==> config.mk <==
export PLATFORM = asap7
export DESIGN_NAME = muldiv_seq
export DESIGN_NICKNAME = d
export VERILOG_FILES = /design/src/rtl/muldiv_pkg.sv /design/src/rtl/muldiv_signfix.sv /design/src/rtl/muldiv_seq.sv
export SDC_FILE = /design/constraint.sdc
export NUM_CORES = 1
export LEC_CHECK = 0
export CAP_MARGIN = 10
export CORE_ASPECT_RATIO = 0.8
export CORE_MARGIN = 3
export CORE_UTILIZATION = 60
export CORNER = BC
export DETAILED_ROUTE_END_ITERATION = 16
export DONT_BUFFER_PORTS = 1
export PLACE_DENSITY = 0.76
export SLEW_MARGIN = 20
export SYNTH_ARGS = -nofsm -noshare
export SYNTH_HDL_FRONTEND = slang
export SYNTH_HIERARCHICAL = 1
export SYNTH_MINIMUM_KEEP_SIZE = 0
export SYNTH_SLANG_ARGS = --single-unit
==> constraint.sdc <==
# times in ps, capacitances in fF
create_clock -name clk -period 360 [get_ports clk]
set_input_delay 54 -clock clk [delete_from_list [all_inputs] [get_ports clk]]
set_output_delay 54 -clock clk [all_outputs]
set_load 5 [all_outputs]
==> src/rtl/muldiv_pkg.sv <==
// muldiv_pkg: shared definitions for the M-extension sequencer.
//   op_e       - funct3 encodings of the eight RV32M operations
//   state_e    - sequencer FSM states
//   WDOG_LIMIT - cycles allowed in WAIT/DRAIN before the core is presumed hung
//   INT_MIN, ALL_ONES - constants used by the divide corner cases
package muldiv_pkg;

  typedef enum logic [2:0] {
    OP_MUL    = 3'd0,
    OP_MULH   = 3'd1,
    OP_MULHSU = 3'd2,
    OP_MULHU  = 3'd3,
    OP_DIV    = 3'd4,
    OP_DIVU   = 3'd5,
    OP_REM    = 3'd6,
    OP_REMU   = 3'd7
  } op_e;

  typedef enum logic [2:0] {
    S_IDLE   = 3'd0,
    S_LAUNCH = 3'd1,
    S_WAIT   = 3'd2,
    S_RESP   = 3'd3,
    S_DRAIN  = 3'd4
  } state_e;

  localparam logic [5:0]  WDOG_LIMIT = 6'd40;
  localparam logic [31:0] INT_MIN    = 32'h8000_0000;
  localparam logic [31:0] ALL_ONES   = 32'hFFFF_FFFF;

endpackage

==> src/rtl/muldiv_signfix.sv <==
// muldiv_signfix: purely combinational sign handling around the unsigned core.
// Request side (from the live request):
//   op, rs1, rs2      -> mag_a, mag_b (unsigned magnitudes), core_mode,
//                        neg_flag (result must be negated), corner/corner_data
//                        (divide-by-zero and signed overflow bypass the core)
// Result side (from the registered request):
//   fix_op, fix_neg, core_out -> fix_data (final 32-bit architectural result)
module muldiv_signfix
  import muldiv_pkg::*;
(
  input  op_e         op,
  input  logic [31:0] rs1,
  input  logic [31:0] rs2,
  output logic [31:0] mag_a,
  output logic [31:0] mag_b,
  output logic        core_mode,
  output logic        neg_flag,
  output logic        corner,
  output logic [31:0] corner_data,
  input  op_e         fix_op,
  input  logic        fix_neg,
  input  logic [63:0] core_out,
  output logic [31:0] fix_data
);

  logic        a_signed;
  logic        b_signed;
  logic        div_zero;
  logic        div_ovf;
  logic [63:0] prod_fix;
  logic [31:0] quot;
  logic [31:0] rem;

  // Magnitude formation, negation flag and bypass detection for a new request.
  // The magnitude of 0x80000000 is 0x80000000, which is correct when read unsigned.
  always_comb begin
    a_signed  = (op == OP_MULH) || (op == OP_MULHSU) || (op == OP_DIV) || (op == OP_REM);
    b_signed  = (op == OP_MULH) || (op == OP_DIV) || (op == OP_REM);
    mag_a     = (a_signed && rs1[31]) ? (~rs1 + 32'd1) : rs1;
    mag_b     = (b_signed && rs2[31]) ? (~rs2 + 32'd1) : rs2;
    core_mode = op[2];

    case (op)
      OP_MULH, OP_DIV:   neg_flag = rs1[31] ^ rs2[31];
      OP_MULHSU, OP_REM: neg_flag = rs1[31];
      default:           neg_flag = 1'b0;
    endcase

    div_zero = op[2] && (rs2 == 32'd0);
    div_ovf  = ((op == OP_DIV) || (op == OP_REM)) && (rs1 == INT_MIN) && (rs2 == ALL_ONES);
    corner   = div_zero || div_ovf;

    corner_data = 32'd0;
    if (div_zero) begin
      corner_data = ((op == OP_DIV) || (op == OP_DIVU)) ? ALL_ONES : rs1;
    end else if (div_ovf) begin
      corner_data = (op == OP_DIV) ? INT_MIN : 32'd0;
    end
  end

  // Post-correction of the unsigned core result. High-half multiplies need the
  // full 64-bit negation so the borrow from the low half reaches the upper word.
  always_comb begin
    prod_fix = fix_neg ? (~core_out + 64'd1) : core_out;
    quot     = core_out[31:0];
    rem      = core_out[63:32];
    case (fix_op)
      OP_MUL:            fix_data = core_out[31:0];
      OP_MULH, OP_MULHSU: fix_data = prod_fix[63:32];
      OP_MULHU:          fix_data = core_out[63:32];
      OP_DIV:            fix_data = fix_neg ? (~quot + 32'd1) : quot;
      OP_DIVU:           fix_data = quot;
      OP_REM:            fix_data = fix_neg ? (~rem + 32'd1) : rem;
      OP_REMU:           fix_data = rem;
      default:           fix_data = 32'd0;
    endcase
  end

endmodule

==> src/rtl/muldiv_seq.sv <==
// muldiv_seq: sequencer between the EX stage and an iterative unsigned
// multiply/divide core.
//   clk, rst_n                     - clock, asynchronous active-low reset
//   req_valid/req_ready, op, rs1, rs2 - request from EX (op in funct3 encoding)
//   flush                          - kill the in-flight operation
//   stall_o                        - hold the pipeline
//   resp_valid, resp_data          - one-cycle result strobe and result
//   core_valid, core_mode, core_a, core_b - start command to the core
//   core_ready, core_out           - core completion (mult: product, div: {rem, quot})
//   core_timeout                   - one-cycle watchdog error pulse
module muldiv_seq
  import muldiv_pkg::*;
(
  input  logic        clk,
  input  logic        rst_n,
  input  logic        req_valid,
  output logic        req_ready,
  input  logic [2:0]  op,
  input  logic [31:0] rs1,
  input  logic [31:0] rs2,
  input  logic        flush,
  output logic        stall_o,
  output logic        resp_valid,
  output logic [31:0] resp_data,
  output logic        core_valid,
  output logic        core_mode,
  output logic [31:0] core_a,
  output logic [31:0] core_b,
  input  logic        core_ready,
  input  logic [63:0] core_out,
  output logic        core_timeout
);

  state_e      state_q, state_d;
  op_e         op_q;
  logic [31:0] a_q, b_q, resp_q;
  logic        mode_q, neg_q;
  logic [5:0]  wdog_q;

  logic [31:0] mag_a, mag_b, corner_data, fix_data;
  logic        mode_c, neg_c, corner;
  logic        accept, load_req, load_corner, load_result, timeout;
  logic        in_wd_q, in_wd_d;

  muldiv_signfix u_signfix (
    .op          (op_e'(op)),
    .rs1         (rs1),
    .rs2         (rs2),
    .mag_a       (mag_a),
    .mag_b       (mag_b),
    .core_mode   (mode_c),
    .neg_flag    (neg_c),
    .corner      (corner),
    .corner_data (corner_data),
    .fix_op      (op_q),
    .fix_neg     (neg_q),
    .core_out    (core_out),
    .fix_data    (fix_data)
  );

  // rst_n gates req_ready so it reads 0 while reset is held, not just after.
  assign req_ready    = rst_n && (state_q == S_IDLE) && !flush;
  assign resp_valid   = (state_q == S_RESP) && !flush;
  assign resp_data    = resp_q;
  assign core_valid   = (state_q == S_LAUNCH);
  assign core_mode    = mode_q;
  assign core_a       = a_q;
  assign core_b       = b_q;
  assign core_timeout = timeout;
  assign stall_o      = accept || (state_q == S_LAUNCH) || (state_q == S_WAIT) ||
                        (state_q == S_DRAIN);

  // Next-state logic. The core cannot abort, so a flush while it is busy parks
  // in DRAIN until core_ready; a flush coinciding with core_ready goes straight
  // home. A result arriving on the watchdog's last cycle still wins.
  always_comb begin
    state_d     = state_q;
    accept      = 1'b0;
    load_req    = 1'b0;
    load_corner = 1'b0;
    load_result = 1'b0;
    timeout     = 1'b0;
    case (state_q)
      S_IDLE: begin
        if (req_valid && req_ready) begin
          accept = 1'b1;
          if (corner) begin
            load_corner = 1'b1;
            state_d     = S_RESP;
          end else begin
            load_req = 1'b1;
            state_d  = S_LAUNCH;
          end
        end
      end
      S_LAUNCH: state_d = flush ? S_DRAIN : S_WAIT;
      S_WAIT: begin
        if (core_ready) begin
          if (flush) begin
            state_d = S_IDLE;
          end else begin
            load_result = 1'b1;
            state_d     = S_RESP;
          end
        end else if (wdog_q == WDOG_LIMIT) begin
          timeout = 1'b1;
          state_d = S_IDLE;
        end else if (flush) begin
          state_d = S_DRAIN;
        end
      end
      S_RESP: state_d = S_IDLE;
      S_DRAIN: begin
        if (core_ready) begin
          state_d = S_IDLE;
        end else if (wdog_q == WDOG_LIMIT) begin
          timeout = 1'b1;
          state_d = S_IDLE;
        end
      end
      default: state_d = S_IDLE;
    endcase
  end

  assign in_wd_q = (state_q == S_WAIT) || (state_q == S_DRAIN);
  assign in_wd_d = (state_d == S_WAIT) || (state_d == S_DRAIN);

  // State, request capture, result capture and watchdog. The watchdog keeps
  // counting across WAIT->DRAIN and clears on any exit from that pair.
  always_ff @(posedge clk or negedge rst_n) begin
    if (!rst_n) begin
      state_q <= S_IDLE;
      op_q    <= OP_MUL;
      a_q     <= 32'd0;
      b_q     <= 32'd0;
      mode_q  <= 1'b0;
      neg_q   <= 1'b0;
      resp_q  <= 32'd0;
      wdog_q  <= 6'd0;
    end else begin
      state_q <= state_d;
      if (load_req) begin
        op_q   <= op_e'(op);
        a_q    <= mag_a;
        b_q    <= mag_b;
        mode_q <= mode_c;
        neg_q  <= neg_c;
      end
      if (load_corner) begin
        resp_q <= corner_data;
      end else if (load_result) begin
        resp_q <= fix_data;
      end
      wdog_q <= (in_wd_q && in_wd_d) ? (wdog_q + 6'd1) : 6'd0;
    end
  end

endmodule

==> impl_metrics.py, run 1 <==
metrics = {
    "status": {
        "status": "complete, no violations",
    },
    "synthesis": {
        "yosys.area.top_type_share": 0.257,
        "syn_area_per_cell_um2": 0.124,
        "synthCells": 1310,
        "synth_seq_area_share": 0.257,
        "ys.flop_type": "DFFASRHQNx1",
        "synthTopCellsByArea": "DFFASRHQNx1, OA21x2, NAND2x1, XOR2x2, XNOR2x2",
        "synth_top_cell_by_area": "DFFASRHQNx1",
        "synth_cell_types": 43,
        "syn_area_um2": 162,
        "ys_ff_latch": 110,
        "synthTopCellsByCount": "OA21x2, INVx1, NAND2x1",
        "async_reset_ff_frac": 1.00,
        "yosysWarnings": 33,
        "post-synth-top-count-cell": "OA21x2",
    },
    "worst_hold_path": {
        "hold_path.class": "in2reg",
        "hold_start": "op[2]",
        "hold_path_depth": 1,
        "holdPathEnd": "core_mode$_DFFE_PN0P_",
    },
    "layout": {
        "num_antenna_cells": 0,
        "final_nets": 1506,
        "area_growth_pct": 3.28,
        "drive_gt1_frac": 0.323,
        "utilization": 0.639,
        "fillers": 1467,
        "finalInstanceArea_um2": 167,
    },
    "sta": {
        "min_period_over_period": 0.840,
        "hold_viol_final": 0,
        "worstMarginPinSlew_ps": 224,
        "holdWs_ps": 3.40,
        "fmax_ghz": 3.31,
        "rsz0062_at_grt": "false",
        "setup_viol": 0,
        "finalSetupTns_ps": 0,
        "drv_slew": 0,
        "clock_skew_ps": 4.73,
        "min_period_ps": 302,
        "slew_headroom": 0.300,
    },
    "global_route": {
        "grt_max_degree": 111,
        "track_usage": 0.111,
        "grt.overflow.total": 0,
        "grt_first_pass_wirelength_um": 6960,
        "first_global_vias": 11297,
    },
    "worst_setup_path": {
        "timing.rr.end": "resp_data[6]$_DFFE_PN0P_",
        "r2r_cells": 9,
        "crit_type": "reg2reg",
        "cp_max_fo": 18,
        "worstPathRequired_ps": 410,
        "r2r_slack_ps": 58,
        "cp-start-kind": "flop",
        "end_kind": "flop",
        "cp.arrival_ps": 352,
        "rr_startpoint": "op_q[2]$_DFFE_PN0P_",
    },
    "cts": {
        "cts_buffers": 9,
        "clk-insertion-delay-late_ps": 53,
        "clock_path_buffers": 2,
        "cts.htree.levels": 3,
        "clk_pin_slew_worst_paths_ps": 24,
        "clockRootBuffer": "BUFx4",
        "clkSinkCount": 110,
        "cts_tree": "done",
    },
    "detailed_routing": {
        "ant_nets": 0,
        "drtIter0Drc": 485,
        "vias_per_cell": 8.98,
        "firstDrtPassIters": 4,
        "wl_per_cell_um": 3.36,
        "wirelength_um": 4970,
        "drc": 0,
        "vias": 13304,
    },
    "die": {
        "fp.dieW_um": 24.4,
        "pin_count": 238,
        "num_rows": 53,
        "dieArea_um2": 505,
        "fp.dieH_um": 20.7,
        "core_area_um2": 262,
        "start_util": 0.619,
    },
    "flow_run": {
        "maxCapViolCount": 0,
    },
    "power": {
        "peakVddDrop_mv": 5.18,
        "p_leak_nw": 97.9,
        "p_per_area_mw_per_mm2": 20000,
    },
    "placed_design": {
        "hpwl_um": 3970,
        "placed_area_um2": 165,
        "routabilityCongestion": 0.636,
        "port-buffer-count": 0,
    },
}
-- worst max-delay path, stage by stage (launching register included) --
cell	delay [ps]
DFFASRHQNx1	51
INVx1	38
XNOR2x2	42
AND2x2	36
AO32x1	34
AO21x1	16
AO21x1	16
AO21x1	17
AO21x1	16
OA22x2	19
-- logic make-up after synthesis --
logic type | synth area share
xor+xnor | 0.118
buf+inv | 0.0887
simple gates | 0.264
flops | 0.257
compound gates | 0.272
other cells | 0.000270
-- cell usage in the layout (no fill, tap or decap), drive strengths merged, types with 28 or more instances in the layout --
cell | netlist | layout
AND3 | 28 | 28
OR3 | 69 | 69
XOR2 | 63 | 63
DFFASRHQN | 110 | 110
BUF | 95 | 46
XNOR2 | 56 | 56
OR4 | 73 | 73
TIEHI | 1 | 110
AO21 | 77 | 77
INV | 147 | 152
NAND2 | 120 | 120
OA22 | 32 | 32
NOR2 | 54 | 54
OA21 | 167 | 167
-- power breakdown --
part	internal (mW)	switching [mW]	total, mW
Combinational	0.963	1.19	2.15
Sequential	0.760	0.173	0.933
Clock	0.0964	0.168	0.264
Total	1.82	1.53	3.35
-- flip-flops by register name, summed over array words and instances (netlist names) --
register,count
core_b,32
wdog_q,6
core_mode,1
core_a,32
op_q,3
resp_data,32
state_q,3
neg_q,1
-- worst max path at each step --
stage | startpoint | end
after floorplan | rs1[0] | resp_data[24]$_DFFE_PN0P_
after global placement | rs1[0] | resp_data[26]$_DFFE_PN0P_
after detailed placement | rs1[0] | resp_data[26]$_DFFE_PN0P_
after CTS | state_q[2]$_DFF_PN0_ | stall_o
after global routing | state_q[2]$_DFF_PN0_ | stall_o
final | op_q[2]$_DFFE_PN0P_ | resp_data[6]$_DFFE_PN0P_
-- layer usage --
metal	up-vias	part of all wire	wire, um	global-route usage
M7	-	0	0	0
M6	0	0.00080	4	0
M5	10	0.079	392	0.0507
M4	229	0.22	1090	0.0863
M3	1408	0.40	1970	0.182
M2	7023	0.30	1510	0.235
M1	4634	-	-	-
-- cell type report --
cell class              instances  area [um^2]  area share
clock buffers                  11         1.27     0.00757
clock inverters                 5        0.481     0.00287
inverters                     147         6.44      0.0385
multi-input cells             957          106       0.633
flip-flops and latches        110         41.7       0.249
well taps                     106         3.09      0.0185
tie cells                     110         4.81      0.0287
repair buffers                 35         3.65      0.0218
-- stage by stage --
stage / cells / setup WS [ps] / power [mW]
floorplan: 1419 / 37.5 / 2.86
global placement: 1458 / 22.8 / 3.07
detailed placement: 1458 / 20.2 / 3.08
CTS: 1477 / 59.8 / 3.35
global route: 1481 / 50.8 / 3.45
finish: 1481 / 57.5 / 3.35
-- what timing repair did --
| action | CTS | global route |
|---|---|---|
| setup endpoints to repair | 0 | 0 |
| hold endpoints to repair | 112 | 4 |
| setup buffers | 0 | 0 |
| hold buffers | 3 | 4 |
Note: power is estimated with default switching activity, not from simulation.
==> inputs of run 2 (changes only) <==
clock period = 280 ps   (was 360 ps; I/O delays follow)
==> run 2 against run 1 <==
Effect of this change: routed wire length up 2.0%; critical path depth up 1; non-clock buffer count up 47; fmax up 12%; sequential power up 29%; worst hold slack worse by 0.97 ps; clock power up 22%; cell count up 3.2%; largest power group unchanged.
==> impl_metrics.py, run 2 (synthesis gave the netlist of run 1 again) <==
metrics = {
    "cts": {
        "cts.htree.levels": 3,
        "cts_buffers": 9,
        "clock_path_buffers": 2,
        "cts_tree": "done",
        "clk-insertion-delay-late_ps": 51,
        "clockRootBuffer": "BUFx4",
        "clk_pin_slew_worst_paths_ps": 25,
        "clkSinkCount": 110,
    },
    "power": {
        "finalPower_mw": 4.38,
        "seqPwrFrac": 0.274,
        "p_leak_nw": 103,
        "p_int_mw": 2.39,
        "p_sw_frac": 0.454,
        "peakVddDrop_mv": 6.34,
        "p_switching_mw": 1.99,
        "p_per_area_mw_per_mm2": 25500,
        "p_comb_frac": 0.653,
        "p_clk_frac": 0.074,
    },
    "worst_setup_path": {
        "worstPathRequired_ps": 319,
        "r2r_slack_ps": 10,
        "cp-start-kind": "flop",
        "cp.arrival_ps": 309,
        "crit_type": "reg2reg",
        "rr_startpoint": "neg_q$_DFFE_PN0P_",
        "cp_max_fo": 19,
        "timing.rr.end": "resp_data[7]$_DFFE_PN0P_",
        "r2r_cells": 10,
        "setup.worst_path.start": "neg_q$_DFFE_PN0P_",
        "end_kind": "flop",
    },
    "detailed_routing": {
        "wirelength_um": 5070,
        "firstDrtPassIters": 4,
        "ant_nets": 0,
        "vias": 13616,
        "vias_per_cell": 8.91,
        "wl_per_cell_um": 3.32,
        "drc": 0,
        "drtIter0Drc": 411,
    },
    "sta": {
        "clock_skew_ps": 3.81,
        "min_period_over_period": 0.965,
        "holdWs_ps": 2.43,
        "worstMarginPinSlew_ps": 313,
        "hold_viol_final": 0,
        "drv_slew": 0,
        "fmax_ghz": 3.70,
        "rsz0062_at_grt": "false",
        "slew_headroom": 0.0211,
        "finalSetupTns_ps": 0,
        "setup_viol": 0,
        "min_period_ps": 270,
        "setup_ws_ps": 9.78,
    },
    "die": {
        "core_area_um2": 262,
        "dieArea_um2": 505,
        "start_util": 0.619,
        "pin_count": 238,
        "num_rows": 53,
        "fp.dieW_um": 24.4,
        "fp.dieH_um": 20.7,
    },
    "flow_run": {
        "maxCapViolCount": 0,
    },
    "layout": {
        "fillers": 1502,
        "final_nets": 1553,
        "area_growth_pct": 5.91,
        "mostFrequentLayoutCells": "OA21x2, INVx1, NAND2x1",
        "utilization": 0.656,
        "drive_gt1_frac": 0.346,
        "fin_cells": 1528,
        "seq_area_um2": 41.7,
        "multiInputGateArea_um2": 106,
        "final_common_cell": "OA21x2",
        "finalInstanceArea_um2": 172,
        "num_antenna_cells": 0,
    },
    "placed_design": {
        "placed_area_um2": 169,
        "dp_cells": 1501,
        "preCtsSetupSlack_ps": -0.941,
        "routabilityCongestion": 0.635,
        "hpwl_um": 4060,
        "port-buffer-count": 0,
    },
    "status": {
        "status": "complete, no violations",
    },
    "global_route": {
        "track_usage": 0.114,
        "grt_max_degree": 111,
        "grt.overflow.total": 0,
        "first_global_vias": 11774,
        "grt_first_pass_wirelength_um": 7200,
    },
    "worst_hold_path": {
        "hold_path.class": "in2async",
    },
}
run 2: final cells by class:
| type | instances | area share |
|---|---|---|
| Clock buffer | 10 | 0.00637 |
| Clock inverter | 6 | 0.00314 |
| Inverter | 147 | 0.0377 |
| Multi-Input combinational cell | 957 | 0.617 |
| Sequential cell | 110 | 0.243 |
| Tap cell | 106 | 0.0180 |
| Tie cell | 110 | 0.0280 |
| Timing Repair Buffer | 82 | 0.0465 |
run 2: critical path, stage by stage, from the launching register on:
cell         delay, ps
DFFASRHQNx1         52
INVx3               19
BUFx6f              26
BUFx3               28
NAND2x1             16
XNOR2x2             23
AO221x1             19
AO21x1              14
AND4x1              22
AO21x1              14
OA22x2              15
run 2: power by group through the flow:
stage	Combinational, mW	Sequential, mW	Clock [mW]
2_1_floorplan	2.50	1.17	0
3_3_place_gp	2.82	1.21	0
3_5_place_dp	2.83	1.21	0
4_1_cts	2.86	1.20	0.324
5_1_grt	2.96	1.21	0.336
6_report	2.86	1.20	0.323
run 2: worst max-delay path by stage:
stage	to	slack, ps	cells after the start
after global routing	resp_data[7]$_DFFE_PN0P_	3	10
after floorplan	resp_data[24]$_DFFE_PN0P_	-20	11
after detailed placement	resp_data[23]$_DFFE_PN0P_	-0.9	10
after CTS	resp_data[7]$_DFFE_PN0P_	8	10
final	resp_data[7]$_DFFE_PN0P_	10	10
after global placement	resp_data[26]$_DFFE_PN0P_	-0.7	10
run 2: per-layer routing:
layer | vias to the layer above | track usage | routed length (um)
M3 | 1437 | 0.186 | 1990
M4 | 211 | 0.0869 | 1090
M1 | 4728 | - | -
M2 | 7236 | 0.241 | 1540
M7 | - | 0 | 0
M5 | 4 | 0.0556 | 440
M6 | 0 | 0 | 6
run 2: timing repair:
action                     4_1_cts  5_1_grt
hold buffers                     9        2
setup buffers                    0        0
hold endpoints to repair       120        6
setup endpoints to repair        0        2
==> inputs of run 3 (changes only) <==
clock period = 300 ps   (was 280 ps; I/O delays follow)
==> run 3 against run 2 <==
Effect of this change: routed wire length grew 1.3%; cell count shrank 1.9%; flip-flop and latch count is the same; largest cell class unchanged; via count grew 0.32%; largest power group unchanged.
==> impl_metrics.py, run 3 (synthesis gave the netlist of run 1 again) <==
metrics = {
    "global_route": {
        "grt.overflow.total": 0,
        "track_usage": 0.115,
        "grt_first_pass_wirelength_um": 7250,
        "grt_util_m3": 0.195,
        "grt_max_degree": 111,
        "first_global_vias": 11581,
        "gr-usage-m4": 0.0815,
        "grt_use_m2": 0.246,
        "grt_most_used_layer": "M2",
    },
    "power": {
        "p_sw_frac": 0.451,
        "p_per_area_mw_per_mm2": 24000,
        "finalPower_mw": 4.08,
        "p_switching_mw": 1.84,
        "peakVddDrop_mv": 6.83,
        "p_comb_frac": 0.645,
        "p_leak_nw": 101,
        "p_int_mw": 2.24,
        "p_clk_frac": 0.080,
        "seqPwrFrac": 0.274,
    },
    "status": {
        "status": "complete, no violations",
    },
    "flow_run": {
        "maxCapViolCount": 0,
    },
    "detailed_routing": {
        "drc": 0,
        "vias": 13660,
        "vias_per_cell": 9.11,
        "ant_nets": 0,
        "wirelength_um": 5140,
        "drtIter0Drc": 487,
        "wl_per_cell_um": 3.43,
        "firstDrtPassIters": 4,
    },
    "layout": {
        "mostFrequentLayoutCells": "OA21x2, INVx1, NAND2x1",
        "final_nets": 1524,
        "num_antenna_cells": 0,
        "multiInputGateArea_um2": 106,
        "area_growth_pct": 4.59,
        "fillers": 1448,
        "final_common_cell": "OA21x2",
        "drive_gt1_frac": 0.332,
        "seq_area_um2": 41.7,
        "finalInstanceArea_um2": 170,
    },
    "die": {
        "dieArea_um2": 505,
        "pin_count": 238,
        "core_area_um2": 262,
        "fp.dieH_um": 20.7,
        "fp.dieW_um": 24.4,
        "start_util": 0.619,
        "num_rows": 53,
    },
    "worst_setup_path": {
        "max_stage_delay_ps": 74,
        "cpMostUsedCell": "AND3x1",
        "critPathSlowestCell": "DFFASRHQNx1",
        "cp_max_fo": 11,
        "crit_path_cell_trace": "AND3x1 -> AND3x1 -> AO221x1",
        "crit_type": "reg2out",
        "crit_family": "flip-flops",
        "end_kind": "output port",
        "cp-start-kind": "flop",
        "worst-path-buf-inv": 0,
        "cp.arrival_ps": 245,
        "worstPathRequired_ps": 255,
    },
    "cts": {
        "postCtsHoldBufs": 9,
        "cts_setup_buffers": 0,
        "clock_path_buffers": 2,
        "clk_pin_slew_worst_paths_ps": 24,
        "cts_buffers": 9,
        "cts.htree.levels": 3,
        "clockRootBuffer": "BUFx4",
        "clk-insertion-delay-late_ps": 51,
        "cts_tree": "done",
        "clkSinkCount": 110,
    },
    "sta": {
        "fmax_ghz": 3.44,
        "setup_ws_ps": 9.70,
        "finalSetupTns_ps": 0,
        "rsz0062_at_grt": "false",
        "hold_viol_final": 0,
        "clock_skew_ps": 3.36,
        "slew_headroom": 0.297,
        "min_period_ps": 290,
        "holdWs_ps": 5.62,
        "drv_slew": 0,
        "setup_viol": 0,
        "min_period_over_period": 0.968,
        "worstMarginPinSlew_ps": 225,
    },
    "worst_hold_path": {
        "hold_path.class": "in2reg",
    },
    "placed_design": {
        "routabilityCongestion": 0.631,
        "hpwl_um": 4040,
        "placed_area_um2": 167,
        "preCtsSetupSlack_ps": 12.8,
        "port-buffer-count": 0,
    },
}
[run 3: through the flow]
step                instances   util
global route             1499  0.647
finish                   1499  0.647
detailed placement       1473  0.637
floorplan                1419      -
CTS                      1498  0.647
global placement         1473  0.637
[run 3: final cells by class]
type | instances | share of cell area
Timing Repair Buffer | 53 | 0.0333
Sequential cell | 110 | 0.246
Tie cell | 110 | 0.0284
Multi-Input combinational cell | 957 | 0.625
Inverter | 147 | 0.0381
Clock buffer | 14 | 0.0101
Clock inverter | 2 | 0.000860
Tap cell | 106 | 0.0182
[run 3: path summary, 6_finish.rpt]
kind | end | from | slack [ps] | depth (start not counted)
setup / recovery | stall_o | state_q[2]$_DFF_PN0_ | 10 | 3
hold / removal | core_b[0]$_DFFE_PN0P_ | rs2[0] | 6 | 2
setup reg to reg | resp_data[6]$_DFFE_PN0P_ | op_q[0]$_DFFE_PN0P_ | 12 | 9
hold reg to reg | core_a[2]$_DFFE_PN0P_ | core_a[2]$_DFFE_PN0P_ | 49 | 2
max in group asynchronous | resp_data[29]$_DFFE_PN0P_ | rst_n | 217 | 2
min in group asynchronous | core_a[1]$_DFFE_PN0P_ | rst_n | 10 | 2
[run 3: routing by layer]
layer	vias up	wire length (um)
M7	-	0
M1	4669	-
M6	0	0
M4	221	1060
M2	7325	1580
M3	1445	2090
M5	0	401
[run 3: power by group through the flow]
| stage | Clock (mW) | Sequential (mW) | Combinational [mW] |
|---|---|---|---|
| finish | 0.327 | 1.12 | 2.63 |
| floorplan | 0 | 1.10 | 2.33 |
| CTS | 0.329 | 1.12 | 2.63 |
| global route | 0.343 | 1.13 | 2.72 |
| global placement | 0 | 1.13 | 2.59 |
| detailed placement | 0 | 1.13 | 2.61 |
[run 3: worst register-to-register path: cells and delay by family, from the launching register on]
| kind | cells | stage delay (ps) |
|---|---|---|
| AOI/OAI and AO/OA | 6 | 122 |
| xor gates and xnor gates | 1 | 44 |
| buffers and inverters | 1 | 33 |
| DFF | 1 | 49 |
| and+or+nand+nor | 1 | 39 |
